### src/rtl/sd_write_sector.sv
// rtl/sd_write_sector.sv - SPI-mode CMD24 single-block writer with R1/data-response checks and busy wait
// Defining SD_WR_TIMEOUT_EN adds the R1 and response/busy timeouts.
module sd_write_sector #(
  parameter int WORDS        = 256,
  parameter int R1_TIMEOUT   = 64,
  parameter int BUSY_TIMEOUT = 2_500_000
) (
  input  logic        clk_ref,
  input  logic        sys_rst,
  input  logic        sd_init_done,
  input  logic        wr_start_en,
  input  logic [31:0] wr_sec_addr,
  input  logic [15:0] wr_data,
  output logic        wr_req,
  output logic        wr_busy,
  output logic        wr_done,
  output logic        wr_err,
  input  logic        sd_miso,
  output logic        sd_cs,
  output logic        sd_mosi
);

  localparam int DBITS = WORDS * 16;
  localparam int CW    = (DBITS > 64) ? $clog2(DBITS) : 6;

  typedef enum logic [3:0] {
    IDLE, CMD, WAIT_R1, GAP, TOKEN, DATA, CRC, WAIT_RESP, BUSY, TAIL, DONE, ERR
  } state_t;

  state_t        state, state_n;
  logic [CW-1:0] cnt, cnt_n;
  logic [47:0]   sh, sh_n;
  logic [6:0]    cap, cap_n;
  logic          capt, capt_n;
  logic [7:0]    r1_val;
  logic [4:0]    resp_val;

  // The bit sampled this cycle completes the R1 / data-response token.
  assign r1_val   = {cap, sd_miso};
  assign resp_val = {cap[3:0], sd_miso};

`ifdef SD_WR_TIMEOUT_EN
  localparam int TMAX = (BUSY_TIMEOUT > R1_TIMEOUT) ? BUSY_TIMEOUT : R1_TIMEOUT;
  localparam int TW   = $clog2(TMAX + 1);
  logic [TW-1:0] tmo, tmo_n;
`else
  logic [31:0] unused_tmo;
  assign unused_tmo = 32'(R1_TIMEOUT ^ BUSY_TIMEOUT);
`endif

  always_comb begin
    state_n = state;
    cnt_n   = cnt;
    sh_n    = sh;
    cap_n   = cap;
    capt_n  = capt;
    unique case (state)
      IDLE: begin
        if (wr_start_en && sd_init_done) begin
          state_n = CMD;
          cnt_n   = '0;
          sh_n    = {8'h58, wr_sec_addr, 8'hFF};
        end
      end
      CMD: begin
        sh_n  = {sh[46:0], 1'b1};
        cnt_n = cnt + 1'b1;
        if (cnt == CW'(47)) begin
          state_n = WAIT_R1;
          cnt_n   = '0;
          capt_n  = 1'b0;
        end
      end
      WAIT_R1: begin
        if (capt) begin
          cap_n = {cap[5:0], sd_miso};
          cnt_n = cnt + 1'b1;
          if (cnt == CW'(7)) begin
            cnt_n   = '0;
            capt_n  = 1'b0;
            state_n = (r1_val == 8'h00) ? GAP : ERR;
          end
        end else if (!sd_miso) begin
          cap_n  = {cap[5:0], 1'b0};
          capt_n = 1'b1;
          cnt_n  = CW'(1);
        end
      end
      GAP: begin
        cnt_n = cnt + 1'b1;
        if (cnt == CW'(7)) begin
          state_n = TOKEN;
          cnt_n   = '0;
          sh_n    = {8'hFE, 40'hFF_FFFF_FFFF};
        end
      end
      TOKEN: begin
        sh_n  = {sh[46:0], 1'b1};
        cnt_n = cnt + 1'b1;
        if (cnt == CW'(7)) begin
          state_n = DATA;
          cnt_n   = '0;
          sh_n    = {wr_data, 32'hFFFF_FFFF};
        end
      end
      DATA: begin
        // Next word is loaded as bit 0 of the current one leaves, so bits never gap.
        sh_n  = {sh[46:0], 1'b1};
        cnt_n = cnt + 1'b1;
        if (cnt == CW'(DBITS - 1)) begin
          state_n = CRC;
          cnt_n   = '0;
        end else if (cnt[3:0] == 4'hF) begin
          sh_n = {wr_data, 32'hFFFF_FFFF};
        end
      end
      CRC: begin
        cnt_n = cnt + 1'b1;
        if (cnt == CW'(15)) begin
          state_n = WAIT_RESP;
          cnt_n   = '0;
          capt_n  = 1'b0;
        end
      end
      WAIT_RESP: begin
        if (capt) begin
          cap_n = {cap[5:0], sd_miso};
          cnt_n = cnt + 1'b1;
          if (cnt == CW'(4)) begin
            cnt_n   = '0;
            capt_n  = 1'b0;
            state_n = (resp_val == 5'b00101) ? BUSY : ERR;
          end
        end else if (!sd_miso) begin
          cap_n  = {cap[5:0], 1'b0};
          capt_n = 1'b1;
          cnt_n  = CW'(1);
        end
      end
      BUSY: begin
        if (sd_miso) begin
          state_n = TAIL;
          cnt_n   = '0;
        end
      end
      TAIL: begin
        cnt_n = cnt + 1'b1;
        if (cnt == CW'(7)) begin
          state_n = DONE;
          cnt_n   = '0;
        end
      end
      DONE, ERR: begin
        state_n = IDLE;
        cnt_n   = '0;
        capt_n  = 1'b0;
        sh_n    = '1;
      end
      default: state_n = IDLE;
    endcase

`ifdef SD_WR_TIMEOUT_EN
    // One counter covers both response and busy so the limit spans the whole wait.
    tmo_n = '0;
    if ((state == WAIT_R1 && !capt) || state == WAIT_RESP || state == BUSY)
      tmo_n = tmo + 1'b1;
    if (state_n == WAIT_R1 && !capt_n && tmo >= TW'(R1_TIMEOUT - 1))
      state_n = ERR;
    if ((state_n == WAIT_RESP || state_n == BUSY) && tmo >= TW'(BUSY_TIMEOUT - 1))
      state_n = ERR;
`endif
  end

  always_ff @(posedge clk_ref) begin
    if (sys_rst) begin
      state <= IDLE;
      cnt   <= '0;
      sh    <= '1;
      cap   <= '0;
      capt  <= 1'b0;
    end else begin
      state <= state_n;
      cnt   <= cnt_n;
      sh    <= sh_n;
      cap   <= cap_n;
      capt  <= capt_n;
    end
  end

`ifdef SD_WR_TIMEOUT_EN
  always_ff @(posedge clk_ref) begin
    if (sys_rst) tmo <= '0;
    else         tmo <= tmo_n;
  end
`endif

  assign sd_mosi = sh[47];
  assign wr_busy = !(state inside {IDLE, DONE, ERR});
  assign sd_cs   = !wr_busy;
  assign wr_done = (state == DONE);
  assign wr_err  = (state == ERR);
  assign wr_req  = (state == TOKEN && cnt == CW'(6)) ||
                   (state == DATA && cnt[3:0] == 4'hE && cnt < CW'(DBITS - 16));

endmodule

### config.mk
export PLATFORM = ihp-sg13g2
export DESIGN_NAME = sd_write_sector
export DESIGN_NICKNAME = d
export VERILOG_FILES = /design/src/rtl/sd_write_sector.sv
export SDC_FILE = /design/constraint.sdc
export NUM_CORES = 1
export LEC_CHECK = 0
export ABC_AREA = 1
export BUFFER_PORTS_ARGS = -buffer_cell sg13g2_buf_2
export CAP_MARGIN = 5
export CORE_ASPECT_RATIO = 2
export CORE_MARGIN = 35
export CORE_UTILIZATION = 49
export CTS_CLUSTER_DIAMETER = 40
export DETAILED_ROUTE_END_ITERATION = 7
export GPL_TIMING_DRIVEN = 0
export PLACE_DENSITY_LB_ADDON = 0.08
export SLEW_MARGIN = 40
export SYNTH_ARGS = -nofsm -noshare
export SYNTH_HDL_FRONTEND = slang
export SYNTH_SLANG_ARGS = --single-unit
### constraint.sdc
create_clock -name clk_ref -period 1.9 [get_ports clk_ref]
set_input_delay 0.285 -clock clk_ref [delete_from_list [all_inputs] [get_ports clk_ref]]
set_output_delay 0.285 -clock clk_ref [all_outputs]
set_load 0.1 [all_outputs]
==> results.md, run 1 <==
- The flow ran to the end, but the final reports show violations.
- The checks that failed: max-fanout violations.
- The beginning of the worst hold path is wr_sec_addr[0].
- Routability-driven placement finished with a final weighted congestion of about 0.54.
- The commonest non-fill, non-tap cell in the layout is nand2_1.
- The worst reg2reg path depth is 17.
- The initial antenna violation count is 0.
- The count of final hold-check violations is 0.
- The filler cells instantiated in the layout total 840.
- Of the total power, combinational logic draws 0.384.
- The number of H-tree branching levels is 4.
- In the synthesized netlist, the number of instances is 584.
- The worst endpoint data arrival time is just under 2000 ps.
- The final layout contains routed wiring with a total length of ~18 mm.
- The sum of negative setup slack is 0 ps.
- After synthesis, the largest family of logic cells by area is simple AND/OR/NAND/NOR gates.
- The start-to-end type of the worst setup path is reg -> reg.
- The relative contribution of the clock network to total power is 0.258.
- Of the total power, the share spent switching nets is 0.3320.
- The max-cap check violation count is 0.
- The design draws around 6800 uW.
- Of the available clock period, the critical path in the final layout requires 0.9375.
- The I/O pin count is between 50 and 60.
- The count of TritonRoute iterations in the first routing pass is 4.
- VDD sags by at most 6.991 mV.
- The worst-case setup slack after placement is -407.5 ps.
- For this run, the number of Yosys warnings is 1.
- The unique cell type count in the Yosys netlist is 29.
- The switching power total is ~2300 uW.
- The clock reaches the later pin of the worst-skew pair after 290 ps.
- For this run, the register share of the synthesized area comes to 0.4194.
- The placeable core region is around 0.015 mm2.
- Measured against the total synthesized area, the mux share comes to 0.
- In this run the register-to-register setup slack is 120 ps.
- The launching point of the worst reg2reg path is state[1].
- The internal portion of the total power is between 4000 and 5000 uW.
- Across every metal layer, demand over resource in global routing totals 0.06599.
- The routed via count is roughly 4500.
- Based on the critical path, the design can be clocked at up to around 0.56 GHz.
- The post-route clock skew is about 5.4 ps.
- The total of buffers placed on input and output ports is 57.
- The endpoint of the lowest-slack register-to-register path is sh[40].
- STA classifies the critical path startpoint as a flip-flop.
- For hold timing, the worst endpoint is sh[8].
- The wire length on Metal3 is around 7 mm.
- The synthesized netlist occupies a cell area of 0.007475 mm2.
- The total overflow left after global routing is 0.
- The number of global-route vias before repair was ~4300.
- TritonCTS built the clock tree.
- The share of total power dissipated in sequential elements is 0.358.
- The number of antenna diodes in the final layout is 0.
- Using the TritonRoute via totals, the vias-per-cell ratio works out to about 6.0.
- The clock-pin slew of the registers on the worst-case setup and hold paths is ~30 ps.
- The routed length per instance is 24.06 um.
- The clock sink count is 64.
- The type of the tightest min-delay check is in -> reg.
- Data on the critical path is required at its endpoint by just over 2000 ps.
- The initialized floorplan defines between 40 and 50 standard-cell rows.
- The area used by multi-input combinational logic is between 0.003 and 0.004 mm2.
- Setup repair after global routing left no endpoint under its margin.
- The slack of the critical path is 118.7 ps.
- The tree is rooted in a buf_8.
- The worst max-slew margin expressed relative to the limit is 0.8931.
- In this run the mean area of a mapped cell was between 10 and 15 um2.
- The HPWL after detailed placement is between 10 and 15 mm.
- In this run the horizontal extent of the chip is roughly 160 um.
- The first global-routing pass estimated ~28 mm of wire.
- The post-synthesis compound-gate area fraction is 0.1516.
- Of the total synthesized cell area, the portion taken by AND, OR, NAND and NOR gates is 0.3486.
- For this configuration, the core starts out at a cell density of 0.5058.
- The post-layout minimum cycle time is between 1500 and 2000 ps.
- The smallest hold slack is roughly 210 ps.
- Entering global routing, the biggest net connects 17 pins.
- The total number of nets in the final design is 806.
- The max-slew violation count is 0.
- In this run, the number of DRC markers left after iteration 0 of detailed routing was about 250.
- At the pin with the least slew margin, the transition time is about 270 ps.
- The vertical die dimension is 244.7 um.
- The floorplan step defined a die boundary enclosing about 0.038 mm2.
- The highest layer touched by signal routing is Metal5.
- The number of remaining DRC errors is 0.
- Of all nets on the critical path, the largest fanout is 8.
- Setup violations remaining at the end of the flow were counted as 0.
- The most used flip-flop cell after synthesis is dfrbpq_1.
- The share of the core filled with cells in the final layout is 0.6382.
- The inserted tap cell count is 0.
- The routed length on Metal4 is about 1.3 mm.
- Of the total synthesized cell area, the portion taken by XOR and XNOR cells is 0.003884.
- Of the cells placed in the final design, the portion with a size suffix greater than 1 is 0.1478.
- The detailed-routing wirelength on Metal2 is a little under 10 mm.
- The top cell types in the final layout, fill and taps aside, are nand2_1, buf_2, a21oi_1, tiehi, dfrbpq_1.
- The maximum root-to-sink buffer count is 2.
- The number of CTS-inserted buffers is 17.
- The number of max-fanout violations in the final report is 1.
- The area taken by flip-flops and latches is ~0.0031 mm2.
- The sort of element at the end of the critical path is a flip-flop.
- The power density of the placed cells is 718.8 mW/mm2.
- The number of cells traversed by the worst hold path is 3.
- The static power due to leakage is around 0.38 uW.
- Compared with the post-synthesis result, the final layout area differs by 26.17%.
- Counting flops and latches in the post-synthesis netlist gives between 60 and 70.
- The count of antenna-violating nets left after detailed routing is 0.
-- worst max-delay path by stage --
stage	from	endpoint	slack (ps)	cells past startpoint
6_report	state[1]	sh[40]	120	17
5_1_grt	state[3]	sh[42]	10	15
4_1_cts	state[2]	sh[40]	40	17
3_5_place_dp	state[0]	sh[19]	-410	17
3_3_place_gp	state[0]	sh[44]	210	12
2_1_floorplan	state[2]	wr_busy	180	6
-- state kept, by name, summed over array words and instances (netlist names) --
register,cells
state,4
cnt,12
cap,7
capt,1
sh,40
-- timing repair --
item                                    in CTS  in global routing
setup buffers                                3                  0
hold buffers                                 0                  0
gates resized for setup                      2                  5
endpoints found under the setup margin      40                 20
pin swaps                                    3                  0
-- cells in the mapped netlist, types with 2 or more instances --
| cell type | count | area share |
|---|---|---|
| nand2_2 | 4 | 0.0058 |
| nor3_2 | 3 | 0.0066 |
| dfrbpq_1 | 64 | 0.42 |
| nand2_1 | 179 | 0.17 |
| nand3_1 | 49 | 0.059 |
| buf_8 | 5 | 0.016 |
| xnor2_1 | 2 | 0.0039 |
| inv_2 | 3 | 0.0029 |
| nor2_2 | 4 | 0.0058 |
| nor2_1 | 33 | 0.032 |
| nor2b_1 | 13 | 0.016 |
| a22oi_1 | 12 | 0.017 |
| nor4_1 | 3 | 0.0044 |
| nand2b_1 | 14 | 0.017 |
| buf_2 | 8 | 0.0097 |
| inv_1 | 36 | 0.026 |
| a21oi_1 | 64 | 0.078 |
| o21ai_1 | 45 | 0.055 |
| and2_1 | 2 | 0.0024 |
| buf_1 | 18 | 0.017 |
| nand4_1 | 2 | 0.0029 |
| nor3_1 | 13 | 0.016 |
| nand3b_1 | 2 | 0.0034 |
-- layout make-up --
| class | instances | area share |
|---|---|---|
| Sequential cell | 64 | 0.3326 |
| Buffer | 32 | 0.03559 |
| Timing Repair Buffer | 87 | 0.07888 |
| Inverter | 40 | 0.02424 |
| Multi-Input combinational cell | 447 | 0.4000 |
| Clock buffer | 17 | 0.07945 |
| Tie cell | 64 | 0.04925 |
-- through the flow --
step,std cells,area (um2)
4_1_cts,751,9420
3_3_place_gp,704,8450
6_report,751,9431
5_1_grt,751,9431
3_5_place_dp,731,8646
2_1_floorplan,647,7933
-- power by group through the flow --
stage	Sequential [uW]	Combinational [uW]	Clock, uW
floorplan	2420	1830	0
global placement	2430	2370	0
detailed placement	2440	2540	0
CTS	2420	2580	1780
global route	2450	2920	1830
finish	2430	2610	1750
-- logic make-up (layout without fill, tap and decap cells) --
group                     count (synthesis)  in the layout
AOI/OAI and AO/OA                       122            122
xor gates and xnor gates                  2              2
buffers and inverters                    72            176
DFF                                      64             64
other                                     1             64
and+or+nand+nor                         323            323
-- worst max-delay path, stage by stage, from the launching register on --
cell and delay, ps:
dfrbpq_1 180, buf_8 90, nor2_2 100, nand2_2 110, nand2_2 60, buf_8 70, buf_2 120, nor2_2 60
inv_1 50, nor2b_1 40, nor3_2 110, inv_2 60, buf_8 80, buf_2 140, buf_8 110, buf_2 120
a21oi_1 100, nand2_1 70
-- routing by layer --
layer   up-vias  global-route usage
Metal1     2248                   -
Metal2     2042              0.1797
Metal3      182             0.08919
Metal4        3            0.005255
Metal5        -                   0
(Power assumes the default switching activity.)
==> run 2: changes to the inputs <==
clock period = 1.8 ns   (was 1.9 ns; I/O delays follow)
==> run 2 against run 1 <==
Effect of this change: the run still ends with max-fanout violations unresolved; via count hardly changed; highest routed layer is now Metal4; largest cell class unchanged; cell count grew 0.27%; combinational power up 7%; critical path type unchanged.
==> results.md, run 2 (same netlist as run 1, synthesis figures left out) <==
- The count of antenna-violating nets left after detailed routing is 0 (unchanged).
- The initial antenna violation count is 0 (unchanged).
- The cell area after placement was 0.008646 mm2 (unchanged).
- The detailed-routing wirelength on Metal2 is 9.806 mm (was 9.728 mm).
- The number of remaining DRC errors is 0 (unchanged).
- The total of buffers placed on input and output ports is 57 (unchanged).
- The switching power total is 2383 uW (was 2250 uW).
- The launching point of the worst reg2reg path is state[1] (unchanged).
- The maximum fanout encountered on the critical timing path is 8 (unchanged).
- The number of CTS-inserted buffers was 17 (unchanged).
- The actual transition at the worst max-transition pin is 275.7 ps (was 268.1 ps).
- The flip-flop count of the largest register, all copies and words added is 40 (unchanged).
- The part of the total power dissipated in combinational logic was 0.387 (was 0.384).
- The count of inserted antenna diode cells is 0 (unchanged).
- The initial core utilization is 0.5058 (unchanged).
- The beginning of the worst hold path was wr_sec_addr[0] (unchanged).
- The clock latency at the later pin of the worst-skew pair is 300 ps (was 290 ps).
- The worst endpoint data arrival time came to 1850 ps (was 1950 ps).
- The fraction of the cycle the final worst path needs is 0.9291 (was 0.9375).
- The post-route clock skew is 5.910 ps (was 5.441 ps).
- The element type at the critical path start is a flip-flop (unchanged).
- The post-layout minimum cycle time came to 1672 ps (was 1781 ps).
- The register-to-register setup slack is 130 ps (was 120 ps).
- The die area was 0.03850 mm2 (unchanged).
- The peak ir drop on the vdd network came to 7.184 mV (was 6.991 mV).
- The count of TritonRoute iterations in the first routing pass is 4 (unchanged).
- The HPWL after detailed placement is 14.77 mm (unchanged).
- The number of rows in the core area was 45 (unchanged).
- The I/O pin count is 59 (unchanged).
- The total routing usage reported by global routing was 0.06609 (was 0.06599).
- The wire length of the first global-routing pass was 27.84 mm (was 27.82 mm).
- The max-cap check violation count is 0 (unchanged).
- The number of global-route vias before repair is 4345 (was 4343).
- The power density of the placed cells came to 759.0 mW/mm2 (was 718.8 mW/mm2).
- The number of setup violations in the final report was 0 (unchanged).
- The largest register by flop count was sh (unchanged).
- The highest achievable clock rate is 0.5979 GHz (was 0.5614 GHz).
- The critical path endpoint is sh[40] (unchanged).
- The type of the tightest min-delay check is in -> reg (unchanged).
- Failing checks: max-fanout violations (unchanged).
- The wire length on Metal3 is 7.057 mm (was 7.001 mm).
- The pin count of the biggest net entering global routing is 17 (unchanged).
- The internal cell power is 4806 uW (was 4528 uW).
- The overall routed net length is 18.15 mm (was 18.07 mm).
- The endpoint of the lowest-slack register-to-register path is sh[40] (unchanged).
- The worst max-slew margin expressed relative to the limit is 0.8900 (was 0.8931).
- The maximum root-to-sink buffer count is 2 (unchanged).
- The smallest hold slack is 190.4 ps (was 209.0 ps).
- The number of H-tree branching levels is 4 (unchanged).
- The part of the power in registers is 0.356 (was 0.358).
- The inserted tap cell count is 0 (unchanged).
- The total number of nets in the final design is 808 (was 806).
- The commonest non-fill, non-tap cell in the layout is nand2_1 (unchanged).
- The total congestion overflow is 0 (unchanged).
- Unrepaired setup endpoints after global routing: no (unchanged).
- The fraction of power spent switching nets is 0.3315 (was 0.3320).
- The routed length per instance is 24.10 um (was 24.06 um).
- The start-to-end type of the worst setup path is reg -> reg (unchanged).
- Status: complete, but fails checks (unchanged).
- Registers with the most flip-flops: sh x40, cnt x12, cap x7 (unchanged).
- The placer congestion estimate was 0.5350 (unchanged).
- The start point of the critical path is state[1] (unchanged).
- The share of layout cells above drive strength 1 came to 0.1567 (was 0.1478).
- The clock-pin slew of the registers on the worst-case setup and hold paths is 30 ps (about the same).
- The area growth from synthesis to final layout came to 26.72% (was 26.17%).
- The violation count after the first detailed-route iteration came to 246 (was 249).
- Leading cell types in the layout, fill and taps excluded: nand2_1, buf_2, a21oi_1, tiehi, dfrbpq_1 (unchanged).
- The library cell used as clock root buffer is buf_8 (unchanged).
- The number of max-fanout violations in the final report is 1 (unchanged).
- The die boundary width is 157.3 um (unchanged).
- The count of final hold-check violations was 0 (unchanged).
- The placeable core region is 0.01478 mm2 (unchanged).
- The TritonCTS clock tree is built (unchanged).
- The worst endpoint required time is 1970 ps (was 2070 ps).
- The vertical die dimension came to 244.7 um (unchanged).
- The share of the core filled with cells in the final layout was 0.6410 (was 0.6382).
- The vias per cell is 5.942 (was 5.959).
- The relative contribution of the clock network to total power is 0.257 (was 0.258).
- The routed via count is 4474 (was 4475).
- The sort of element at the end of the critical path is a flip-flop (unchanged).
- The routed length on Metal4 was 1.281 mm (was 1.299 mm).
- The filler cell count is 839 (was 840).
- The cell area after layout came to 0.009473 mm2 (was 0.009431 mm2).
- The clock sink count was 64 (unchanged).
- The static power due to leakage is 0.3771 uW (was 0.3792 uW).
- The max-slew violation count is 0 (unchanged).
- The overall power came to 7190 uW (was 6779 uW).
- The worst reg2reg path depth came to 17 (unchanged).
[run 2: worst min path at each step]
stage / end / depth (start not counted)
after floorplan: cap[6] / 2
after detailed placement: cap[6] / 2
after CTS: sh[8] / 3
final: sh[8] / 3
after global routing: sh[8] / 3
after global placement: cap[6] / 2
[run 2: final cells by class]
class	instances	area (um2)	area share
Multi-Input combinational cell	447	3779	0.3990
Timing Repair Buffer	89	772.9	0.08159
Inverter	40	230.4	0.02432
Tie cell	64	464.5	0.04903
Clock buffer	17	749.3	0.07910
Buffer	32	337.5	0.03563
Sequential cell	64	3139	0.3314
[run 2: what timing repair did]
action,4_1_cts,5_1_grt
setup buffers,3,2
hold buffers,0,0
pin swaps,3,5
gates resized for setup,7,9
endpoints found under the setup margin,41,34
[run 2: routing by layer]
metal,GRT usage,vias to the layer above,part of all wire
Metal5,0,-,0
Metal3,0.08919,188,0.39
Metal1,-,2253,-
Metal2,0.1802,2033,0.54
Metal4,0.005255,0,0.071
[run 2: power by group through the flow]
stage | Clock [uW] | Combinational (uW) | Sequential [uW]
detailed placement | 0 | 2680 | 2570
CTS | 1880 | 2740 | 2560
global route | 1940 | 3110 | 2590
floorplan | 0 | 1930 | 2550
global placement | 0 | 2500 | 2560
finish | 1850 | 2780 | 2560
[run 2: critical path, cell delays in order (launching register included)]
cell      delay (ps)
dfrbpq_1         180
buf_8             90
nor2_2            90
nand2_2           80
nand2_2           50
buf_8             70
buf_4            110
nor2_2            50
inv_1             50
nor2b_1           40
nor3_2           130
inv_2             60
buf_8             80
buf_4            100
buf_8             90
buf_2            120
a21oi_1          100
nand2_1           70
[run 2: stage by stage]
stage          setup TNS [ps]  std cells  worst slack (ps)
2_1_floorplan               0        647             91.19
3_3_place_gp                0        704             107.8
3_5_place_dp           -13660        731            -507.5
4_1_cts                     0        751             26.25
5_1_grt                     0        753             8.392
6_report                    0        753             127.5
